===== src/rtl/core_uart_ctrl_if.sv =====
// core_uart_ctrl_if: bundles the core request/response handshake and the AXI4-Lite
// master channels that core_uart_ctrl drives toward the UART slave.
// master: the controller side. slave: the core plus the UART, i.e. everything around it.
interface core_uart_ctrl_if;
    // Core request / response
    logic        REQ_VALID;
    logic        REQ_WRITE;
    logic [7:0]  REQ_WDATA;
    logic        REQ_READY;
    logic        RSP_VALID;
    logic [7:0]  RSP_RDATA;
    logic        RSP_ERR;
    logic        BUSY;
    // AXI4-Lite read channels
    logic [3:0]  ARADDR;
    logic        ARVALID;
    logic        ARREADY;
    logic [31:0] RDATA;
    logic [1:0]  RRESP;
    logic        RVALID;
    logic        RREADY;
    // AXI4-Lite write channels
    logic [3:0]  AWADDR;
    logic        AWVALID;
    logic        AWREADY;
    logic [31:0] WDATA;
    logic [3:0]  WSTRB;
    logic        WVALID;
    logic        WREADY;
    logic [1:0]  BRESP;
    logic        BVALID;
    logic        BREADY;

    modport master (
        input  REQ_VALID, REQ_WRITE, REQ_WDATA,
        output REQ_READY, RSP_VALID, RSP_RDATA, RSP_ERR, BUSY,
        output ARADDR, ARVALID, RREADY,
        input  ARREADY, RDATA, RRESP, RVALID,
        output AWADDR, AWVALID, WDATA, WSTRB, WVALID, BREADY,
        input  AWREADY, WREADY, BRESP, BVALID
    );

    modport slave (
        output REQ_VALID, REQ_WRITE, REQ_WDATA,
        input  REQ_READY, RSP_VALID, RSP_RDATA, RSP_ERR, BUSY,
        input  ARADDR, ARVALID, RREADY,
        output ARREADY, RDATA, RRESP, RVALID,
        input  AWADDR, AWVALID, WDATA, WSTRB, WVALID, BREADY,
        output AWREADY, WREADY, BRESP, BVALID
    );
endinterface


===== src/rtl/core_uart_ctrl.sv =====
// core_uart_ctrl: turns a single-byte IN/OUT request from the core into the full
// AXI4-Lite sequence against the UART: poll status, then read RX data or write TX data,
// and return a one-cycle completion pulse. All outputs are registered.
// Optional feature macro: UART_CTRL_TIMEOUT_EN (bounds status polling to POLL_MAX tries).
module core_uart_ctrl #(
    parameter logic [3:0]  STAT_ADDR    = 4'h8,
    parameter logic [3:0]  RX_ADDR      = 4'h0,
    parameter logic [3:0]  TX_ADDR      = 4'h4,
    parameter int unsigned RX_VALID_BIT = 0,
    parameter int unsigned TX_FULL_BIT  = 3,
    parameter int unsigned POLL_MAX     = 1023
) (
    input  logic              CLK,
    input  logic              RST,
    core_uart_ctrl_if.master  bus
);

    typedef enum logic [2:0] {
        StIdle, StStatAr, StStatR, StDataAr, StDataR, StWrAwW, StWrB, StDone
    } state_t;

    state_t      state_q;
    logic        is_write_q;
    logic [7:0]  wbyte_q;
    logic        err_q;
    logic        aw_done_q;
    logic        w_done_q;
    logic        req_ready_q;
    logic        busy_q;
    logic        rsp_valid_q;
    logic [7:0]  rsp_rdata_q;
    logic        rsp_err_q;
    logic [3:0]  araddr_q;
    logic        arvalid_q;
    logic        rready_q;
    logic [3:0]  awaddr_q;
    logic        awvalid_q;
    logic [31:0] wdata_q;
    logic [3:0]  wstrb_q;
    logic        wvalid_q;
    logic        bready_q;
`ifdef UART_CTRL_TIMEOUT_EN
    logic [9:0]  poll_cnt_q;
`endif

    logic status_ok;
    logic aw_fire;
    logic w_fire;
    logic unused_bits;

    // Status register says the requested direction can proceed
    assign status_ok = is_write_q ? ~bus.RDATA[TX_FULL_BIT] : bus.RDATA[RX_VALID_BIT];
    // A ready only counts while our valid is actually up
    assign aw_fire   = awvalid_q & bus.AWREADY;
    assign w_fire    = wvalid_q & bus.WREADY;
    assign unused_bits = ^{bus.RDATA[31:8], 10'(POLL_MAX)};

    // Single sequencing FSM; every bus output is a flop updated on the transition
    always_ff @(posedge CLK) begin
        if (RST) begin
            state_q     <= StIdle;
            is_write_q  <= 1'b0;
            wbyte_q     <= 8'h00;
            err_q       <= 1'b0;
            aw_done_q   <= 1'b0;
            w_done_q    <= 1'b0;
            req_ready_q <= 1'b1;
            busy_q      <= 1'b0;
            rsp_valid_q <= 1'b0;
            rsp_rdata_q <= 8'h00;
            rsp_err_q   <= 1'b0;
            araddr_q    <= 4'h0;
            arvalid_q   <= 1'b0;
            rready_q    <= 1'b0;
            awaddr_q    <= 4'h0;
            awvalid_q   <= 1'b0;
            wdata_q     <= 32'h0;
            wstrb_q     <= 4'b0001;
            wvalid_q    <= 1'b0;
            bready_q    <= 1'b0;
`ifdef UART_CTRL_TIMEOUT_EN
            poll_cnt_q  <= 10'd0;
`endif
        end else begin
            rsp_valid_q <= 1'b0;
            unique case (state_q)
                StIdle: begin
                    if (bus.REQ_VALID) begin
                        is_write_q  <= bus.REQ_WRITE;
                        wbyte_q     <= bus.REQ_WDATA;
                        err_q       <= 1'b0;
                        req_ready_q <= 1'b0;
                        busy_q      <= 1'b1;
                        araddr_q    <= STAT_ADDR;
                        arvalid_q   <= 1'b1;
`ifdef UART_CTRL_TIMEOUT_EN
                        poll_cnt_q  <= 10'd0;
`endif
                        state_q     <= StStatAr;
                    end
                end
                StStatAr: begin
                    if (bus.ARREADY) begin
                        arvalid_q <= 1'b0;
                        rready_q  <= 1'b1;
                        state_q   <= StStatR;
                    end
                end
                StStatR: begin
                    if (bus.RVALID) begin
                        rready_q <= 1'b0;
                        if (bus.RRESP != 2'b00) begin
                            err_q   <= 1'b1;
                            state_q <= StDone;
                        end else if (status_ok) begin
                            if (is_write_q) begin
                                awaddr_q  <= TX_ADDR;
                                wdata_q   <= {24'h0, wbyte_q};
                                wstrb_q   <= 4'b0001;
                                awvalid_q <= 1'b1;
                                wvalid_q  <= 1'b1;
                                aw_done_q <= 1'b0;
                                w_done_q  <= 1'b0;
                                state_q   <= StWrAwW;
                            end else begin
                                araddr_q  <= RX_ADDR;
                                arvalid_q <= 1'b1;
                                state_q   <= StDataAr;
                            end
`ifdef UART_CTRL_TIMEOUT_EN
                        end else if (poll_cnt_q == 10'(POLL_MAX - 1)) begin
                            // This not-ready response is the POLL_MAX-th: give up
                            poll_cnt_q <= poll_cnt_q + 10'd1;
                            err_q      <= 1'b1;
                            if (!is_write_q) rsp_rdata_q <= 8'h00;
                            state_q    <= StDone;
                        end else begin
                            poll_cnt_q <= poll_cnt_q + 10'd1;
                            araddr_q   <= STAT_ADDR;
                            arvalid_q  <= 1'b1;
                            state_q    <= StStatAr;
                        end
`else
                        end else begin
                            araddr_q  <= STAT_ADDR;
                            arvalid_q <= 1'b1;
                            state_q   <= StStatAr;
                        end
`endif
                    end
                end
                StDataAr: begin
                    if (bus.ARREADY) begin
                        arvalid_q <= 1'b0;
                        rready_q  <= 1'b1;
                        state_q   <= StDataR;
                    end
                end
                StDataR: begin
                    if (bus.RVALID) begin
                        rready_q    <= 1'b0;
                        rsp_rdata_q <= bus.RDATA[7:0];
                        err_q       <= (bus.RRESP != 2'b00);
                        state_q     <= StDone;
                    end
                end
                StWrAwW: begin
                    // AW and W retire independently, in either order
                    if (aw_fire) begin
                        awvalid_q <= 1'b0;
                        aw_done_q <= 1'b1;
                    end
                    if (w_fire) begin
                        wvalid_q <= 1'b0;
                        w_done_q <= 1'b1;
                    end
                    if ((aw_done_q || aw_fire) && (w_done_q || w_fire)) begin
                        bready_q <= 1'b1;
                        state_q  <= StWrB;
                    end
                end
                StWrB: begin
                    if (bus.BVALID) begin
                        bready_q <= 1'b0;
                        err_q    <= (bus.BRESP != 2'b00);
                        state_q  <= StDone;
                    end
                end
                StDone: begin
                    rsp_valid_q <= 1'b1;
                    rsp_err_q   <= err_q;
                    req_ready_q <= 1'b1;
                    busy_q      <= 1'b0;
                    state_q     <= StIdle;
                end
                default: state_q <= StIdle;
            endcase
        end
    end

    assign bus.REQ_READY = req_ready_q;
    assign bus.BUSY      = busy_q;
    assign bus.RSP_VALID = rsp_valid_q;
    assign bus.RSP_RDATA = rsp_rdata_q;
    assign bus.RSP_ERR   = rsp_err_q;
    assign bus.ARADDR    = araddr_q;
    assign bus.ARVALID   = arvalid_q;
    assign bus.RREADY    = rready_q;
    assign bus.AWADDR    = awaddr_q;
    assign bus.AWVALID   = awvalid_q;
    assign bus.WDATA     = wdata_q;
    assign bus.WSTRB     = wstrb_q;
    assign bus.WVALID    = wvalid_q;
    assign bus.BREADY    = bready_q;

endmodule


===== src/flat_wrapper.sv =====
// flat-port wrapper written by rule: the top's interface ports become plain ports
module core_uart_ctrl_flat 
#(
    parameter logic [3:0]  STAT_ADDR    = 4'h8,
    parameter logic [3:0]  RX_ADDR      = 4'h0,
    parameter logic [3:0]  TX_ADDR      = 4'h4,
    parameter int unsigned RX_VALID_BIT = 0,
    parameter int unsigned TX_FULL_BIT  = 3,
    parameter int unsigned POLL_MAX     = 1023
)
  (CLK, RST, bus_REQ_VALID, bus_REQ_WRITE, bus_REQ_WDATA, bus_REQ_READY, bus_RSP_VALID, bus_RSP_RDATA, bus_RSP_ERR, bus_BUSY, bus_ARADDR, bus_ARVALID, bus_RREADY, bus_ARREADY, bus_RDATA, bus_RRESP, bus_RVALID, bus_AWADDR, bus_AWVALID, bus_WDATA, bus_WSTRB, bus_WVALID, bus_BREADY, bus_AWREADY, bus_WREADY, bus_BRESP, bus_BVALID);
  core_uart_ctrl_if bus_i ();
  input  logic CLK;
  input  logic RST;
  input wire logic [$bits(bus_i.REQ_VALID)-1:0] bus_REQ_VALID;
  input wire logic [$bits(bus_i.REQ_WRITE)-1:0] bus_REQ_WRITE;
  input wire logic [$bits(bus_i.REQ_WDATA)-1:0] bus_REQ_WDATA;
  output wire logic [$bits(bus_i.REQ_READY)-1:0] bus_REQ_READY;
  output wire logic [$bits(bus_i.RSP_VALID)-1:0] bus_RSP_VALID;
  output wire logic [$bits(bus_i.RSP_RDATA)-1:0] bus_RSP_RDATA;
  output wire logic [$bits(bus_i.RSP_ERR)-1:0] bus_RSP_ERR;
  output wire logic [$bits(bus_i.BUSY)-1:0] bus_BUSY;
  output wire logic [$bits(bus_i.ARADDR)-1:0] bus_ARADDR;
  output wire logic [$bits(bus_i.ARVALID)-1:0] bus_ARVALID;
  output wire logic [$bits(bus_i.RREADY)-1:0] bus_RREADY;
  input wire logic [$bits(bus_i.ARREADY)-1:0] bus_ARREADY;
  input wire logic [$bits(bus_i.RDATA)-1:0] bus_RDATA;
  input wire logic [$bits(bus_i.RRESP)-1:0] bus_RRESP;
  input wire logic [$bits(bus_i.RVALID)-1:0] bus_RVALID;
  output wire logic [$bits(bus_i.AWADDR)-1:0] bus_AWADDR;
  output wire logic [$bits(bus_i.AWVALID)-1:0] bus_AWVALID;
  output wire logic [$bits(bus_i.WDATA)-1:0] bus_WDATA;
  output wire logic [$bits(bus_i.WSTRB)-1:0] bus_WSTRB;
  output wire logic [$bits(bus_i.WVALID)-1:0] bus_WVALID;
  output wire logic [$bits(bus_i.BREADY)-1:0] bus_BREADY;
  input wire logic [$bits(bus_i.AWREADY)-1:0] bus_AWREADY;
  input wire logic [$bits(bus_i.WREADY)-1:0] bus_WREADY;
  input wire logic [$bits(bus_i.BRESP)-1:0] bus_BRESP;
  input wire logic [$bits(bus_i.BVALID)-1:0] bus_BVALID;
  assign bus_i.REQ_VALID = bus_REQ_VALID;
  assign bus_i.REQ_WRITE = bus_REQ_WRITE;
  assign bus_i.REQ_WDATA = bus_REQ_WDATA;
  assign bus_REQ_READY = bus_i.REQ_READY;
  assign bus_RSP_VALID = bus_i.RSP_VALID;
  assign bus_RSP_RDATA = bus_i.RSP_RDATA;
  assign bus_RSP_ERR = bus_i.RSP_ERR;
  assign bus_BUSY = bus_i.BUSY;
  assign bus_ARADDR = bus_i.ARADDR;
  assign bus_ARVALID = bus_i.ARVALID;
  assign bus_RREADY = bus_i.RREADY;
  assign bus_i.ARREADY = bus_ARREADY;
  assign bus_i.RDATA = bus_RDATA;
  assign bus_i.RRESP = bus_RRESP;
  assign bus_i.RVALID = bus_RVALID;
  assign bus_AWADDR = bus_i.AWADDR;
  assign bus_AWVALID = bus_i.AWVALID;
  assign bus_WDATA = bus_i.WDATA;
  assign bus_WSTRB = bus_i.WSTRB;
  assign bus_WVALID = bus_i.WVALID;
  assign bus_BREADY = bus_i.BREADY;
  assign bus_i.AWREADY = bus_AWREADY;
  assign bus_i.WREADY = bus_WREADY;
  assign bus_i.BRESP = bus_BRESP;
  assign bus_i.BVALID = bus_BVALID;
  core_uart_ctrl #(.STAT_ADDR(STAT_ADDR), .RX_ADDR(RX_ADDR), .TX_ADDR(TX_ADDR), .RX_VALID_BIT(RX_VALID_BIT), .TX_FULL_BIT(TX_FULL_BIT), .POLL_MAX(POLL_MAX)) u_core (.CLK(CLK), .RST(RST), .bus(bus_i));
endmodule

===== config.mk =====
export PLATFORM = ihp-sg13g2
export DESIGN_NAME = core_uart_ctrl_flat
export DESIGN_NICKNAME = d
export VERILOG_FILES = /design/src/rtl/core_uart_ctrl_if.sv /design/src/rtl/core_uart_ctrl.sv /design/src/flat_wrapper.sv
export SDC_FILE = /design/constraint.sdc
export NUM_CORES = 1
export LEC_CHECK = 0
export BUFFER_PORTS_ARGS = -buffer_cell sg13g2_buf_4
export CAP_MARGIN = 20
export CELL_PAD_IN_SITES_DETAIL_PLACEMENT = 0
export CELL_PAD_IN_SITES_GLOBAL_PLACEMENT = 2
export CORE_MARGIN = 25
export CORE_UTILIZATION = 31
export CTS_CLUSTER_DIAMETER = 30
export DETAILED_ROUTE_END_ITERATION = 7
export GPL_TIMING_DRIVEN = 0
export HOLD_SLACK_MARGIN = 0.02
export PLACE_DENSITY = 0.89
export SETUP_SLACK_MARGIN = 0.1
export SLEW_MARGIN = 25
export SYNTH_ARGS = -nofsm -noshare
export SYNTH_HDL_FRONTEND = slang
export SYNTH_SLANG_ARGS = --single-unit

===== constraint.sdc =====
create_clock -name CLK -period 2.9 [get_ports CLK]
set_clock_uncertainty 0.2 [all_clocks]
set_input_delay 0.145 -clock CLK [delete_from_list [all_inputs] [get_ports CLK]]
set_output_delay 0.145 -clock CLK [all_outputs]
set_load 0.005 [all_outputs]

==> results of run 1 <==
## critical path: cells and delay by family (launching register included)
| kind | cells | cell delay, ns |
|---|---|---|
| AND/OR/NAND/NOR | 3 | 0.32 |
| multiplexers | 1 | 0.14 |
| AO/OA/AOI/OAI | 1 | 0.20 |
| buffers and inverters | 4 | 0.48 |
| flip-flops | 1 | 0.19 |
## worst paths after layout
kind / startpoint / to / slack (ns) / cells past startpoint
setup reg to reg: u_core.state_q[1] / u_core.err_q / 1.24 / 9
hold reg to reg: u_core.wbyte_q[2] / u_core.bus.WDATA[2] / 0.10 / 2
setup / recovery: u_core.state_q[1] / u_core.err_q / 1.24 / 9
hold / removal: bus_BRESP[1] / u_core.err_q / 0.07 / 4
## power by group
part	switching, mW	internal, mW
Sequential	0.0161	0.829
Clock	0.137	0.120
Combinational	0.113	0.114
## cell families after synthesis
logic type             Yosys count
other                            2
flip-flops                      42
multiplexers                     1
AND/OR/NAND/NOR                103
buffers and inverters           56
AO/OA/AOI/OAI                   64
## layer usage
metal / part of all wire, % / vias to the layer above / GRT usage [%]
Metal1: - / 1164 / -
Metal2: 54 / 880 / 12.7
Metal3: 45 / 18 / 8.64
Metal5: 0 / - / 0
Metal4: 1.2 / 0 / 0
## per-stage QoR
stage	instances	power (mW)	util (%)
after floorplan	342	0.978	-
after global placement	396	1.05	43.1
after detailed placement	410	1.06	43.9
after CTS	448	1.34	48.3
after global routing	448	1.40	48.3
final	448	1.33	48.3
## cell usage after synthesis
cell,n,area (sq um)
and4_1,1,14.5
nor3_1,9,81.6
mux2_1,1,18.1
nand2_1,45,327
buf_2,2,18.1
nand4_1,1,10.9
nand2b_1,3,27.2
nand3_1,4,36.3
and2_1,1,9.07
a21o_1,1,12.7
nor2_1,13,94.3
nand2b_2,1,14.5
a22oi_1,4,43.4
tielo,1,7.26
nor2b_2,2,25.4
nor2_2,2,21.8
tiehi,1,7.26
dfrbpq_1,42,2060
o21ai_1,21,191
nand2_2,10,109
a21oi_1,38,345
inv_1,7,38.1
nor2b_1,6,54.4
or2_1,3,27.2
nand3b_1,2,25.4
buf_1,44,319
buf_8,3,70.8
## sequential cells by signal (all words and copies together), names as in the netlist
name	cells
u_core.bus.REQ_READY	1
u_core.bus.RSP_VALID	1
u_core.bus.WDATA	8
u_core.w_done_q	1
u_core.bus.RSP_ERR	1
u_core.bus.BUSY	1
u_core.is_write_q	1
u_core.state_q	3
u_core.aw_done_q	1
u_core.bus.WVALID	1
u_core.bus.ARADDR	1
u_core.bus.RREADY	1
u_core.bus.BREADY	1
u_core.bus.ARVALID	1
u_core.err_q	1
u_core.bus.AWVALID	1
u_core.bus.RSP_RDATA	8
u_core.bus.AWADDR	1
u_core.wbyte_q	8
## final cells by class
type                       instances  area, sq um  share of cell area (%)
multi-input combinational        168         1490                    24.9
timing repair buffer              91         1260                    21.1
sequential                        42         2060                    34.5
clock inverter                     6         32.7                   0.547
buffer                            49          408                    6.84
tie                               76          552                    9.24
clock buffer                       9          131                    2.19
inverter                           7         38.1                   0.638
## repair_timing
| item | in CTS | in global routing |
|---|---|---|
| hold endpoints to repair | 24 | 0 |
| endpoints found under the setup margin | 0 | 0 |
| hold buffers | 23 | 0 |
| gates resized for setup | 0 | 0 |
==> metrics.cfg, run 1 <==
[run_status]
status=finished, final reports clean

[sta]
hold_viol=0
tightest_slew_ns=0.234
fmax_ghz=0.601
slew_headroom_pct=90.7
setup_viol=0
fanout_violations=0
whs_ns=0.0702
min_period_ns=1.66
finalSetupTns_ns=0
finalCritPeriodShare_pct=57.4
rsz0062_at_grt=false
worst_slack_ns=1.24
slew_viol_final=0

[power]
p_leak_nw=433
irDropWorstVdd_mv=2.59
p_per_area_mw_per_mm2=223

[die]
core_region_area_sq_mm=0.0124
tap_cells=0
start_util_pct=32.4
die-area_sq_mm=0.0268
die_height_um=164
ioPinCount=114
rows=29
die_w_um=164

[routing]
drt_iter0_drc=107
antenna_left=0
routedWlPerCell_um=22.5
wl_metal2_um=5460
first_pass_iters=4
wl_um=10100
metal4WireLength_um=119
vias_per_cell=4.60
wl_metal3_um=4490
drt_drc_violations_left=0
routed-via-count=2062

[clock_network]
cts_buffer_depth=2
cts.clk_slew.worst_paths_ns=0.05
clock_latency_ns=0.23
cts_tree=built
cts_max_level=3
clock-sinks=42
cts_buffers=9
postCtsSetupBuffers=0
clock-root-buffer=buf_4

[logic_synthesis]
synth_comb_area_leader=simple AND/OR/NAND/NOR gates
syn_area_per_cell_sq_um=14.9
ys_seq_elements=42
syn-instance-count=268
synth-simple-area-share_pct=21.9
syn-cell-area_sq_mm=0.00401
synth_warnings=1
synth_xor_area_share_pct=0
synth_seq_area_share_pct=51.4
muxShareOfSynthArea_pct=0.453
synth_cell_type_count=27
synth_compound_area_share_pct=14.8

[placement]
place_ws_ns=1.26
numPortBuffers=54
place_area_sq_mm=0.00543
place.detailed.hpwl_um=8190
place.gp.congestion=0.533

[grt]
grt-ovfl-total=0
grt_usage_pct=5.22
grt_max_degree=9
grt_pass1_wl_um=15000
grt_pass1_vias=2176
antenna_found_initial=0

[final_layout]
drive_gt1_share_pct=18.5
layout_common_cells=buf_4, buf_1, nand2_1, tiehi, dfrbpq_1
area_growth_syn_to_layout_pct=49.0
diodes=0
nFillCells=751
finalInstanceArea_sq_mm=0.00597
final_common_cell=buf_4
fin_nets=497

[critical_path]
criticalPathCategory=reg -> reg
end_kind=register
cp-start-kind=register
crit_arrival_ns=1.58
crit_fanout=8
path_cells=buf_8 > buf_1 > nand2b_2 > buf_8 > buf_1 > nand2_2 > o21ai_1 > nor3_1 > mux2_1
slowest_stage=buf_1
crit_required_ns=2.82
max_stage_delay_ns=0.20

[flow_run]
cap_violations=0

[worst_hold_path]
hp-class=in -> reg

(Power assumes the default switching activity.)
==> run 2: changes to the inputs <==
--- a/config.mk
+++ b/config.mk
@@ -10,12 +10,12 @@
 export CELL_PAD_IN_SITES_DETAIL_PLACEMENT = 0
 export CELL_PAD_IN_SITES_GLOBAL_PLACEMENT = 2
 export CORE_MARGIN = 25
-export CORE_UTILIZATION = 31
+export CORE_UTILIZATION = 26
 export CTS_CLUSTER_DIAMETER = 30
 export DETAILED_ROUTE_END_ITERATION = 7
 export GPL_TIMING_DRIVEN = 0
 export HOLD_SLACK_MARGIN = 0.02
-export PLACE_DENSITY = 0.89
+export PLACE_DENSITY = 0.79
 export SETUP_SLACK_MARGIN = 0.1
 export SLEW_MARGIN = 25
 export SYNTH_ARGS = -nofsm -noshare
==> constraint.sdc (replaced) <==
create_clock -name CLK -period 1.5 [get_ports CLK]
set_clock_uncertainty 0.2 [all_clocks]
set_input_delay 0.075 -clock CLK [delete_from_list [all_inputs] [get_ports CLK]]
set_output_delay 0.075 -clock CLK [all_outputs]
set_load 0.005 [all_outputs]
==> run 2 against run 1 <==
Compared with the run above:
- core utilization decreased by 6.1 points
- highest routed layer unchanged
- cell area up 5.5%
- global-route usage shrank 0.56 points
- non-clock buffer count is 17 higher
- setup slack worse by 1.1 ns
- final cell count up 3.8%
- routed wire length increased by 4.4%
- first-iteration DRC count is 49% lower
- via count rose by 0.73%
- largest cell class unchanged
- critical path depth grew 1
- clock power up 95%
==> metrics.cfg, run 2 (same netlist as run 1, synthesis figures left out) <==
[critical_path]
slowest_stage=dfrbpq_2
path_cells=buf_8 > buf_16 > nand2b_2 > buf_8 > buf_16 > nand2_2 > o21ai_1 > buf_2 > nor3_2 > mux2_1
crit_required_ns=1.42  ; -1.40 ns
endpoint=u_core.err_q
crit_arrival_ns=1.31  ; -0.27 ns
crit_family=buffers and inverters
crit_cells=10  ; +1
crit_buf_inv=5  ; +1
reg2reg_to=u_core.err_q
r2r-start=u_core.state_q[1]
max_stage_delay_ns=0.19  ; about the same
end_kind=register
startpoint=u_core.state_q[1]
criticalPathCategory=reg -> reg
cp-start-kind=register
r2r_slack_ns=0.11  ; -1.12 ns
r2r_cells=10  ; +1
crit_fanout=7  ; -1

[grt]
grt_usage_pct=4.66  ; -0.56 points
grt_pass1_wl_um=15700  ; +4.6%
grt-ovfl-total=0  ; unchanged
antenna_found_initial=0  ; unchanged
grt_pass1_vias=2187  ; +0.51%
grt_max_degree=9  ; unchanged

[power]
p_per_area_mw_per_mm2=422  ; +89%
irDropWorstVdd_mv=13.6  ; +430%
total_power_mw=2.66  ; +100%
p_leak_nw=573  ; +32%

[flow_run]
cap_violations=0  ; unchanged

[sta]
fmax_ghz=0.720  ; +20%
finalSetupTns_ns=0  ; unchanged
hold_viol=0  ; unchanged
finalCritPeriodShare_pct=92.6  ; +35 points
slew_viol_final=0  ; unchanged
fanout_violations=0  ; unchanged
worst_slack_ns=0.111  ; -1.12 ns
rsz0062_at_grt=true
min_period_ns=1.39  ; -0.275 ns
slew_headroom_pct=91.3  ; +0.62 points
tightest_slew_ns=0.219  ; -0.0155 ns
setup_viol=0  ; unchanged

[final_layout]
final_common_cell=buf_4
fin_cells=465  ; +3.8%
layout_common_cells=buf_4, buf_1, nand2_1, tiehi, dfrbpq_1
drive_gt1_share_pct=20.4  ; +1.9 points
diodes=0  ; unchanged
multiInputGateArea_sq_mm=0.00150  ; +0.61%
fin_nets=514  ; +3.4%
area_growth_syn_to_layout_pct=57.1
regArea_sq_mm=0.00206  ; about the same
nFillCells=957  ; +27%

[placement]
place_ws_ns=-0.172  ; -1.43 ns
place.gp.congestion=0.503  ; -5.7%
place.detailed.hpwl_um=8580  ; +4.8%
dp.cells=410  ; unchanged
numPortBuffers=54  ; unchanged

[clock_network]
cts_buffers=9  ; unchanged
clock-root-buffer=buf_4
cts_max_level=3  ; unchanged
cts.clk_slew.worst_paths_ns=0.05  ; about the same
cts_tree=built
clock_latency_ns=0.24  ; about the same
cts_buffer_depth=2  ; unchanged
clock-sinks=42  ; unchanged

[routing]
vias_per_cell=4.47  ; -3.0%
routed-via-count=2077  ; +0.73%
routedWlPerCell_um=22.6  ; +0.60%
antenna_left=0  ; unchanged
wl_um=10500  ; +4.4%
drt_drc_violations_left=0  ; unchanged
drt_iter0_drc=55  ; -49%
first_pass_iters=4  ; unchanged

[die]
start_util_pct=26.8  ; -5.6 points
tap_cells=0  ; unchanged
die_w_um=174  ; +6.4%
core_region_area_sq_mm=0.0149  ; +21%
die_height_um=174  ; +6.4%
rows=32  ; +10%
die-area_sq_mm=0.0303  ; +13%
ioPinCount=114  ; unchanged

[worst_hold_path]
hp-class=in -> reg

[run_status]
status=finished, final reports clean

run 2: layer usage:
layer   wire, um  share of wire, %  GRT usage, %  up-vias
Metal1         -                 -             -     1200
Metal2      6050                58          11.8      864
Metal3      4430                42          7.32       13
Metal4        33              0.31             0        0
Metal5         0                 0             0        -
run 2: worst min-delay path: stages:
cell      delay (ns)
buf_4           0.07
and4_2          0.10
nand2b_1        0.05
nand2_1         0.05
a21oi_1         0.07
run 2: worst min-delay path by stage:
stage                      from                      end  slack (ns)  depth (start not counted)
3_5_place_dp   bus_REQ_WDATA[4]        u_core.wbyte_q[4]        0.05                          3
2_1_floorplan      bus_RDATA[0]  u_core.bus.RSP_RDATA[0]       -0.02                          2
6_report             bus_RVALID      u_core.bus.WDATA[7]        0.05                          5
3_3_place_gp   bus_REQ_WDATA[2]        u_core.wbyte_q[2]        0.05                          3
5_1_grt              bus_RVALID     u_core.bus.AWADDR[2]        0.07                          5
4_1_cts              bus_RVALID        u_core.bus.RREADY       -0.08                          4
run 2: final cells by class:
cell class                 instances  area share, %
sequential                        42           32.7
inverter                           7          0.605
multi-input combinational        168           23.8
clock inverter                     6          0.519
buffer                            49           6.49
timing repair buffer             108           25.1
clock buffer                       9           2.08
tie                               76           8.76
run 2: report_power, final:
| group | switching, mW | internal (mW) |
|---|---|---|
| registers | 0.0308 | 1.60 |
| clock network | 0.271 | 0.233 |
| logic | 0.237 | 0.283 |
run 2: timing repair:
item                       4_1_cts  5_1_grt
hold buffers                    29        1
pin swaps                        3        4
hold endpoints to repair        28        1
setup endpoints to repair       31       24
setup buffers                    2        8
gates resized for setup         10       10
run 2: per-stage QoR:
| stage | area (sq um) | hold WS, ns | util [%] |
|---|---|---|---|
| 3_5_place_dp | 5430 | 0.0508 | 36.4 |
| 6_report | 6290 | 0.0541 | 42.2 |
| 5_1_grt | 6290 | 0.0705 | 42.2 |
| 2_1_floorplan | 4540 | -0.0192 | - |
| 4_1_cts | 6120 | -0.0799 | 41.0 |
| 3_3_place_gp | 5330 | 0.0467 | 35.7 |
